## src/rtl/imem_loader.sv

```systemverilog
// rtl/imem_loader.sv - framed byte-stream loader for the CPU instruction RAM
//
// Receives frames of the form SYNC_BYTE, LEN (0 = 256), LEN payload bytes, CSUM
// and writes the payload into instruction RAM starting at BASE_ADDR. The CPU
// is held in reset while a load is in progress and is released only when the
// payload plus CSUM sums to zero mod 256.
//
// Ports
//   _iClk, _iReset_n   clock, synchronous active-low reset
//   _iRxData/_iRxValid incoming byte stream
//   _oRxReady          byte accepted when _iRxValid & _oRxReady
//   _oInstMemW*        instruction RAM write port (address, data, strobe)
//   _oCpuReset         active-high reset to the CPU
//   _oLoadDone         one-cycle pulse when a frame is accepted
//   _oLoadError        sticky bad-checksum / timeout flag, cleared on next SYNC_BYTE
module imem_loader #(
    parameter logic [7:0] SYNC_BYTE      = 8'hA5,
    parameter logic [7:0] BASE_ADDR      = 8'h00,
    parameter int         TIMEOUT_CYCLES = 1000,
    parameter bit         BOOT_HOLD      = 1'b1
) (
    input  logic       _iClk,
    input  logic       _iReset_n,
    input  logic [7:0] _iRxData,
    input  logic       _iRxValid,
    output logic       _oRxReady,
    output logic [7:0] _oInstMemWAddr,
    output logic [7:0] _oInstMemWData,
    output logic       _oInstMemWrite,
    output logic       _oCpuReset,
    output logic       _oLoadDone,
    output logic       _oLoadError
);

    localparam int TW = $clog2(TIMEOUT_CYCLES + 1);

    typedef enum logic [1:0] {
        ST_IDLE = 2'd0,
        ST_LEN  = 2'd1,
        ST_DATA = 2'd2,
        ST_CSUM = 2'd3
    } state_t;

    state_t        state_q, state_d;
    logic          rx_ready_q, rx_ready_d;
    logic [7:0]    waddr_q, waddr_d;
    logic [7:0]    wdata_q, wdata_d;
    logic          write_q, write_d;
    logic          cpu_reset_q, cpu_reset_d;
    logic          load_done_q, load_done_d;
    logic          load_error_q, load_error_d;
    logic [8:0]    len_q, len_d;
    logic [8:0]    idx_q, idx_d;
    logic [7:0]    sum_q, sum_d;
    logic [TW-1:0] tmo_q, tmo_d;

    logic          accept;
    logic [7:0]    csum_total;
    logic [8:0]    idx_next;

    assign accept     = _iRxValid && rx_ready_q;
    assign csum_total = sum_q + _iRxData;
    assign idx_next   = idx_q + 9'd1;

    always_ff @(posedge _iClk) begin
        if (!_iReset_n) begin
            state_q      <= ST_IDLE;
            rx_ready_q   <= 1'b0;
            waddr_q      <= 8'h00;
            wdata_q      <= 8'h00;
            write_q      <= 1'b0;
            cpu_reset_q  <= BOOT_HOLD;
            load_done_q  <= 1'b0;
            load_error_q <= 1'b0;
            len_q        <= 9'd0;
            idx_q        <= 9'd0;
            sum_q        <= 8'h00;
            tmo_q        <= '0;
        end else begin
            state_q      <= state_d;
            rx_ready_q   <= rx_ready_d;
            waddr_q      <= waddr_d;
            wdata_q      <= wdata_d;
            write_q      <= write_d;
            cpu_reset_q  <= cpu_reset_d;
            load_done_q  <= load_done_d;
            load_error_q <= load_error_d;
            len_q        <= len_d;
            idx_q        <= idx_d;
            sum_q        <= sum_d;
            tmo_q        <= tmo_d;
        end
    end

    always_comb begin
        state_d      = state_q;
        rx_ready_d   = 1'b1;
        waddr_d      = waddr_q;
        wdata_d      = wdata_q;
        write_d      = 1'b0;
        cpu_reset_d  = cpu_reset_q;
        load_done_d  = 1'b0;
        load_error_d = load_error_q;
        len_d        = len_q;
        idx_d        = idx_q;
        sum_d        = sum_q;
        tmo_d        = '0;

        // Idle-cycle counter only runs inside a frame and restarts on every byte.
        if (state_q != ST_IDLE && !accept) begin
            tmo_d = tmo_q + 1'b1;
        end

        case (state_q)
            ST_IDLE: begin
                if (accept && _iRxData == SYNC_BYTE) begin
                    state_d      = ST_LEN;
                    cpu_reset_d  = 1'b1;
                    load_error_d = 1'b0;
                end
            end
            ST_LEN: begin
                if (accept) begin
                    len_d   = (_iRxData == 8'h00) ? 9'd256 : {1'b0, _iRxData};
                    idx_d   = 9'd0;
                    sum_d   = 8'h00;
                    state_d = ST_DATA;
                end
            end
            ST_DATA: begin
                if (accept) begin
                    write_d    = 1'b1;
                    waddr_d    = BASE_ADDR + idx_q[7:0];
                    wdata_d    = _iRxData;
                    idx_d      = idx_next;
                    sum_d      = csum_total;
                    // Bubble after each payload byte paces the RAM writes.
                    rx_ready_d = 1'b0;
                    if (idx_next == len_q) begin
                        state_d = ST_CSUM;
                    end
                end
            end
            ST_CSUM: begin
                if (accept) begin
                    if (csum_total == 8'h00) begin
                        cpu_reset_d = 1'b0;
                        load_done_d = 1'b1;
                    end else begin
                        load_error_d = 1'b1;
                    end
                    state_d = ST_IDLE;
                end
            end
            default: state_d = ST_IDLE;
        endcase

        // Timeout abandons the frame; the CPU stays held in reset.
        if (state_q != ST_IDLE && !accept && tmo_q == TW'(TIMEOUT_CYCLES - 1)) begin
            load_error_d = 1'b1;
            state_d      = ST_IDLE;
        end
    end

    assign _oRxReady      = rx_ready_q;
    assign _oInstMemWAddr = waddr_q;
    assign _oInstMemWData = wdata_q;
    assign _oInstMemWrite = write_q;
    assign _oCpuReset     = cpu_reset_q;
    assign _oLoadDone     = load_done_q;
    assign _oLoadError    = load_error_q;

endmodule

```

## config.mk

```make
export PLATFORM = ihp-sg13g2
export DESIGN_NAME = imem_loader
export DESIGN_NICKNAME = d
export VERILOG_FILES = /design/src/rtl/imem_loader.sv
export SDC_FILE = /design/constraint.sdc
export NUM_CORES = 1
export LEC_CHECK = 0
export ABC_CLOCK_PERIOD_IN_PS = 1300
export BUFFER_PORTS_ARGS = -buffer_cell sg13g2_buf_4
export CORE_UTILIZATION = 45
export DETAILED_ROUTE_END_ITERATION = 16
export MAX_ROUTING_LAYER = Metal4
export PLACE_DENSITY = 0.68
export REMOVE_ABC_BUFFERS = 1
export SYNTH_ARGS = -nofsm -noshare
export SYNTH_HDL_FRONTEND = slang
export SYNTH_SLANG_ARGS = --single-unit
```

## constraint.sdc

```tcl
create_clock -name _iClk -period 1.3 [get_ports _iClk]
set_input_delay 0.065 -clock _iClk [delete_from_list [all_inputs] [get_ports _iClk]]
set_output_delay 0.065 -clock _iClk [all_outputs]
set_load 0.1 [all_outputs]
```

==> reports/metrics.cfg, run 1 <==
[setup_path]
crit_path_end_kind=register
critPathKind=reg -> reg
worstPathArrival_ps=1580
crit_path_max_fanout=6
cp.required_ps=1510
startpoint_type=register

[finish]
diodes=0
finish.net_count=564
synthToLayoutAreaGrowth_pct=27.88
drive_above_1_share_pct=12.95

[routing]
ant_nets=0
metal2_length_mm=6.121
via_per_inst=5.570
vias=3097
route.metal4.wl_um=487
dr.pass1.iters=4
post_drt_wl_per_cell_um=20.33
drt-initial-drc-count=208
drc=0
routed_wirelength_mm=11.30
wl_metal3_mm=4.696

[sta]
rsz0062_at_grt=true
setup_tns_ps=-207.6
slew_headroom_pct=89.32
drv_slew=0
worstMarginPinSlew_ps=267.9
max_freq_mhz=729.4
period_minus_slack_ps=1371
whs_ps=41.29
hold_violations=0
drv_fanout=1
fin_crit_sh_pct=105.5
fin_ws_ps=-71.07
setup_viol=4
skew_ps=6.070

[yosys]
synth_cells=395
ys_seq_area_share_pct=47.01
synthTopCellsByArea=dfrbpq_1 (47%), nand2_1 (6.3%), a21oi_1 (5.2%), nand2b_1 (4.4%), xnor2_1 (4.2%)
synth_top_area_share_pct=47.01
ys_ff_latch=59
synth_warnings=1
syn_area_per_cell_sq_um=15.57
synth_area_sq_um=6149
synth_area_leader_cell=dfrbpq_1
synth.distinct_cells=32
synth-main-ff-cell=dfrbpq_1
yosysMostFrequentCell=dfrbpq_1
synth_commonest_cells=dfrbpq_1 (59), nand2_1 (53), a21oi_1 (35)

[die]
io_pins=32
start_util_pct=46.68
die_w_um=151.9
n_tap_cell=0
coreArea_sq_um=13170
dieArea_sq_um=23070
rows=30
die_h_um=151.9

[outcome]
violations=fanout limit, setup timing
status=finished, violations left

[place]
post-dp-hpwl_mm=8.353
portBuffers=31
gp_congestion=0.6011
dpl_worst_slack_ps=-50.89

[job]
drv_cap=0

[cts]
htreeDepth=4
clock_path_buffers=2
cts_made_buffers=17
tritoncts=done
clk_pin_slew_ps=30
clkLatencyLatePin_ps=340
root_buffer=buf_4
clkSinkCount=59

[global_route]
first_global_vias=3189
grt_max_degree=17
grt.overflow.total=0
grt_usage_pct=9.769
grt_antenna_before_repair=0
grt_pass1_wl_mm=18.89

[power_and_ir_drop]
vdd_ir_drop_max_v=0.005522
p_leak_nw=366.1
powerDensity_nw_per_um2=520.2

[min_path]
hp-class=in -> reg

==> per-stage QoR <==
| step | power, mW | cells | cell area, sq um | util, % |
|---|---|---|---|---|
| 6_report | 4.091 | 556 | 7864 | 59.70 |
| 5_1_grt | 4.227 | 556 | 7864 | 59.70 |
| 4_1_cts | 4.114 | 550 | 7760 | 58.91 |
| 3_5_place_dp | 2.608 | 510 | 7145 | 54.24 |
| 3_3_place_gp | 2.607 | 509 | 7138 | 54.19 |
| 2_1_floorplan | 2.546 | 429 | 6323 | - |
==> area by class of cell <==
type	count	area (sq um)
sequential	59	2899
clock inverter	5	27.22
multi-input combinational	302	2999
timing repair buffer	105	1067
inverter	9	50.80
fill	748	5309
clock buffer	17	391.9
tie	59	428.2
==> kinds of logic (layout without fill, tap and decap cells) <==
family                 count (synthesis)  in the layout  synth area share [%]
AO/OA/AOI/OAI                         81             81                 12.95
XOR/XNOR                              32             32                 7.554
buffers and inverters                 33            136                 4.810
flip-flops                            59             59                 47.01
multiplexers                           2              2                0.5902
other                                  1             59                0.1180
AND/OR/NAND/NOR                      187            187                 26.97
==> worst paths after layout <==
kind         slack (ps)           to  depth (start not counted)        start
max                 -70  _oLoadError                          9     sum_q[1]
min                  40     len_q[8]                          4  _iRxData[4]
max reg2reg         -70  _oLoadError                          9     sum_q[1]
min reg2reg         300     tmo_q[0]                          1     tmo_q[0]
==> flip-flops by register name, summed over array words and instances (netlist names) <==
name,count
len_q,9
_oInstMemWrite,1
_oInstMemWData,8
_oCpuReset,1
idx_q,9
_oLoadError,1
state_q,2
_oRxReady,1
_oLoadDone,1
_oInstMemWAddr,8
tmo_q,10
sum_q,8
==> cell usage in the layout, fill, tap and decap left out, types with 6 or more instances in the layout <==
| cell | n |
|---|---|
| dfrbpq_1 | 54 |
| nand3_1 | 12 |
| buf_4 | 34 |
| or2_1 | 8 |
| nand2_1 | 53 |
| buf_1 | 60 |
| and2_1 | 6 |
| tiehi | 59 |
| xor2_1 | 14 |
| a22oi_1 | 9 |
| buf_2 | 6 |
| o21ai_1 | 27 |
| a21oi_1 | 34 |
| nand2b_1 | 30 |
| nor3_1 | 11 |
| nor2_1 | 28 |
| buf_8 | 16 |
| inv_1 | 13 |
| nand4_1 | 6 |
| dlygate4sd3_1 | 6 |
| xnor2_1 | 18 |
==> per-layer routing <==
| metal | part of all wire (%) | GRT usage [%] |
|---|---|---|
| Metal3 | 42 | 10.44 |
| Metal5 | 0 | - |
| Metal4 | 4.3 | 0.1375 |
| Metal2 | 54 | 18.52 |
==> critical path: stages, from the launching register on <==
cell,delay (ps)
dfrbpq_2,210
a22oi_1,170
o21ai_1,110
a221oi_1,210
buf_2,130
nand3b_1,110
nand4_1,80
buf_4,110
nor3_2,30
o21ai_1,80
==> where the power goes <==
part	internal, mW	switching [mW]	total (mW)
combinational	0.0610	0.0977	0.159
sequential	2.45	0.000732	2.45
clock	0.938	0.542	1.48
==> repair_timing <==
item                       4_1_cts  5_1_grt
setup endpoints to repair        3       12
hold endpoints to repair        14        0
pin swaps                        5       22
gates resized for setup          4       14
setup buffers                   12        9
hold buffers                     6        0
Power figures use the tool's default switching activity.
==> run 2, diff against run 1 <==
Settings changed: ABC_CLOCK_PERIOD_IN_PS 1300 to 1400, PLACE_DENSITY 0.68 to 0.65.
Clock period 1.3 ns to 1.4 ns, I/O delays scaled along.
==> run 2 against run 1 <==
The flow finishes with violations (fanout limit). Highest routed layer unchanged. Setup slack better by 110 ps. Global-route usage is 0.54 points lower. Critical path type unchanged. Power is 7.5% lower.
==> reports/metrics.cfg, run 2 (synthesis results as in run 1) <==
[outcome]
status=finished, violations left
violations=fanout limit

[cts]
tritoncts=done
clock_path_buffers=2
root_buffer=buf_4
cts_made_buffers=17
clkSinkCount=59
clk_pin_slew_ps=30
clkLatencyLatePin_ps=330
htreeDepth=4

[sta]
fin_ws_ps=43.14
drv_fanout=1
drv_slew=0
fin_crit_sh_pct=96.92
max_freq_mhz=737.0
slew_headroom_pct=91.03
rsz0062_at_grt=true
setup_viol=0
worstMarginPinSlew_ps=225.0
period_minus_slack_ps=1357
skew_ps=5.329
hold_violations=0

[power_and_ir_drop]
vdd_ir_drop_max_v=0.009445
p_switching_mw=0.5844
p_clk_share_pct=36.2
power_mw=3.784
internal_power_mw=3.199
power_frac_comb_pct=3.7
p_leak_nw=374.4
pwr-share-seq_pct=60.2
powerDensity_nw_per_um2=494.2
switching_share_pct=15.44

[setup_path]
cpPeakStageDelay_ps=230
cp.required_ps=1610
startpoint_type=register
worstPathArrival_ps=1570
slowest_stage=a221oi_1
path_cells=a22oi_1 -> o21ai_1 -> a221oi_1 -> or2_1 -> nand4_1 -> buf_2 -> nor4_2 -> a21oi_1
critPathKind=reg -> reg
cp_top_family=compound AO/OA/AOI/OAI gates
ff2ff_setup_slack_ps=40
path_buf_inv=1
crit_path_end_kind=register
crit_path_max_fanout=5

[routing]
drt-initial-drc-count=138
ant_nets=0
dr.pass1.iters=4
post_drt_wl_per_cell_um=19.90
via_per_inst=5.437
routed_wirelength_mm=10.61
drc=0
vias=2898

[finish]
diodes=0
final_cell_mix=tiehi (59), dfrbpq_1 (55), nand2_1 (53)
synthToLayoutAreaGrowth_pct=24.52
finish.net_count=541
stdcell_area_sq_um=7657
largest_reg_flops=10
final_common_cell=tiehi
regMostFlops=tmo_q
top_regs=tmo_q x10, idx_q x9, len_q x9
drive_above_1_share_pct=11.63
fill_cells=766

[die]
io_pins=32
die_h_um=151.9
die_w_um=151.9
coreArea_sq_um=13170
n_tap_cell=0
rows=30
dieArea_sq_um=23070
start_util_pct=46.68

[job]
drv_cap=0

[place]
post-dp-hpwl_mm=7.883
gp_congestion=0.6002
dpl_worst_slack_ps=-12.12
portBuffers=31
postPlaceCellArea_sq_um=7053

[global_route]
grt_usage_pct=9.230
first_global_vias=3019
grt_antenna_before_repair=0
grt_max_degree=17
grt.overflow.total=0
grt_pass1_wl_mm=17.73

[min_path]
hp-class=in -> reg

run 2: cell types whose count changed in the layout (fill, tap and decap cells not counted), moves of 2 or more:
cell / delta
nor4_1: +2
buf_2: -4
nor4_2: -2
buf_1: -18
buf_4: -2
run 2: through the flow:
step           std cells  setup TNS (ps)  util [%]  hold slack [ps]
2_1_floorplan        429          -17650         -            175.1
3_3_place_gp         496               0     53.54            270.6
3_5_place_dp         496          -12.12     53.54            272.3
4_1_cts              526               0     57.58            9.008
5_1_grt              533          -122.0     58.13            8.150
6_report             533               0     58.13            17.88
run 2: worst paths after layout:
| path | from | endpoint | cells after the start |
|---|---|---|---|
| max | sum_q[0] | _oCpuReset | 8 |
| min | _iRxData[5] | len_q[5] | 4 |
| min reg2reg | tmo_q[0] | tmo_q[0] | 1 |
| max reg2reg | sum_q[0] | _oCpuReset | 8 |
run 2: per-layer routing:
metal | routed length (um) | part of all wire (%) | vias up | global-route usage [%]
Metal5 | 0 | 0 | - | -
Metal4 | 101 | 0.95 | 0 | 0
Metal3 | 4587 | 43 | 32 | 10.32
Metal2 | 5918 | 56 | 1259 | 17.03
Metal1 | - | - | 1607 | -
run 2: worst reg2reg max path, stage delays in order (launching register included):
cell      delay (ps)
dfrbpq_1         210
a22oi_1          150
o21ai_1           90
a221oi_1         230
or2_1            130
nand4_1          110
buf_2            120
nor4_2           160
a21oi_1           60
run 2: what timing repair did:
item | in CTS | in global routing
endpoints found under the setup margin | 1 | 4
setup buffers | 2 | 7
endpoints found under the hold margin | 15 | 0
hold buffers | 6 | 0
pin swaps | 1 | 10
resized for setup | 0 | 8
run 2: power groups by stage:
stage                     Clock, mW  Combinational (mW)  Sequential, mW
after global placement            0               0.121            2.30
after detailed placement          0               0.122            2.30
after floorplan                   0              0.0600            2.30
after CTS                      1.40               0.134            2.28
final                          1.37               0.138            2.28
after global routing           1.49               0.154            2.28
run 2: final cells by class:
type	instances	area, sq um	share of cell area [%]
clock inverters	5	27.22	0.3555
clock buffers	17	391.9	5.118
multi-input cells	302	2968	38.77
repair buffers	82	894.5	11.68
flip-flops and latches	59	2898	37.84
inverters	9	48.99	0.6398
tie cells	59	428.2	5.592
==> run 3, diff against run 2 <==
Settings changed: ABC_CLOCK_PERIOD_IN_PS 1400 to default, PLACE_DENSITY 0.65 to 0.73.
==> run 3 against run 2 <==
Clock skew about the same. Highest routed layer unchanged. Register-to-register slack improved by 30 ps. The run still ends with fanout limit unresolved. Power hardly changed. Die area unchanged. Cell count grew 1.9%. Worst hold slack better by 51 ps. Non-clock buffer count grew 10. Global-route usage decreased by 0.11 points.
==> reports/metrics.cfg, run 3 (synthesis results as in run 1) <==
[outcome]
status=finished, violations left
violations=fanout limit

[routing]
via_per_inst=5.641
ant_nets=0
dr.pass1.iters=4
post_drt_wl_per_cell_um=20.18
top_layer=Metal4
route.metal4.wl_um=362
drt-initial-drc-count=139
wl_metal3_mm=4.492
drc=0
routed_wirelength_mm=10.96
metal2_length_mm=6.102
vias=3063

[sta]
max_freq_mhz=746.1
hold_violations=0
fin_ws_ps=59.64
slew_headroom_pct=89.26
setup_viol=0
skew_ps=4.880
whs_ps=69.27
drv_fanout=1
rsz0062_at_grt=true
fin_crit_sh_pct=95.74
worstMarginPinSlew_ps=269.4
drv_slew=0
period_minus_slack_ps=1340
setup_tns_ps=0

[setup_path]
r2r-end=_oLoadError
path_buf_inv=4
startpoint_type=input pin
crit_path_max_fanout=8
cpMostUsedCell=buf_1
critPathKind=in -> reg
worstRegToRegCells=9
cpPeakStageDelay_ps=370
path_cells=dlygate4sd3_1 -> buf_4 -> a22oi_1 -> buf_1 -> nor4_2 -> a221oi_1 -> or2_1 -> nand4_1 -> buf_1 -> nor3_2 -> o21ai_1
cp_top_family=buffers and inverters
crit_path_end_kind=register
ff2ff_setup_slack_ps=70
rr_startpoint=sum_q[1]
slowest_stage=dlygate4sd3_1
cp.required_ps=1610
worstPathArrival_ps=1550

[finish]
final_cells=543
regMostFlops=tmo_q
multi_input_area_sq_um=2990
largest_reg_flops=10
stdcell_area_sq_um=7760
fill_cells=709
synthToLayoutAreaGrowth_pct=26.20
final_cell_mix=tiehi (59), dfrbpq_1 (54), nand2_1 (53)
finish.net_count=551
register_area_sq_um=2899
diodes=0
top_regs=tmo_q x10, idx_q x9, len_q x9
final_common_cell=tiehi
drive_above_1_share_pct=12.52

[job]
drv_cap=0

[die]
rows=30
start_util_pct=46.68
dieArea_sq_um=23070
n_tap_cell=0
die_h_um=151.9
coreArea_sq_um=13170
die_w_um=151.9
io_pins=32

[place]
dpl_worst_slack_ps=31.52
postPlaceCellArea_sq_um=7042
dp.cells=496
portBuffers=31
gp_congestion=0.6047
post-dp-hpwl_mm=8.212

[global_route]
grt_max_degree=17
grt_usage_pct=9.124
grt_pass1_wl_mm=17.70
grt_antenna_before_repair=0
first_global_vias=3022
grt.overflow.total=0

[cts]
tritoncts=done
clkLatencyLatePin_ps=330
cts_made_buffers=17
clock_path_buffers=2
root_buffer=buf_4
clk_pin_slew_ps=30
htreeDepth=4
clkSinkCount=59

[min_path]
hp-class=in -> reg
worstHoldStart=_iRxData[0]
hold-path-endpoint=len_q[0]
whs_path_depth=4

[power_and_ir_drop]
vdd_ir_drop_max_v=0.009157
powerDensity_nw_per_um2=488.0
p_leak_nw=378.9

==> run 3: cell count changes in the layout (fill, tap and decap cells not counted), sizes merged <==
| cell | change |
|---|---|
| buf | +8 |
| dlygate4sd3 | +2 |
==> run 3: final cells by class <==
cell class              instances  area share [%]
clock buffers                  17           5.050
clock inverters                 5          0.3507
inverters                       9          0.6313
multi-input cells             302           38.53
flip-flops and latches         59           37.36
tie cells                      59           5.518
repair buffers                 92           12.56
==> run 3: worst max-delay path by stage <==
| stage | start | to | slack (ps) | depth (start not counted) |
|---|---|---|---|---|
| 2_1_floorplan | _oRxReady | sum_q[4] | -930 | 7 |
| 3_3_place_gp | sum_q[2] | _oCpuReset | 80 | 7 |
| 3_5_place_dp | sum_q[1] | _oCpuReset | 30 | 7 |
| 4_1_cts | sum_q[1] | _oCpuReset | 20 | 7 |
| 5_1_grt | sum_q[1] | _oLoadError | -20 | 10 |
| 6_report | _iRxData[1] | _oLoadError | 60 | 11 |
==> run 3: power by group <==
part	internal (mW)	switching, mW
combinational	0.0545	0.0875
clock	0.869	0.498
sequential	2.28	0.000671
==> run 3: timing repair <==
item	CTS	global route
setup buffers	0	17
resized for setup	0	12
setup endpoints to repair	0	4
hold endpoints to repair	18	0
hold buffers	8	0
==> run 3: metrics by stage <==
stage / util (%) / power [mW]
after global placement: 53.46 / 2.418
after floorplan: - / 2.364
after detailed placement: 53.46 / 2.420
after global routing: 58.91 / 3.902
after CTS: 57.63 / 3.808
final: 58.91 / 3.787
==> run 3: metal layers <==
layer / track usage (%) / vias to the layer above
Metal5: - / -
Metal4: 0.1571 / 0
Metal3: 9.693 / 56
Metal2: 17.34 / 1378
Metal1: - / 1629
==> run 3: worst min-delay path, cell delays in order <==
cell and delay [ps]:
buf_4 70, buf_1 120, nand2_1 50, a21oi_1 50
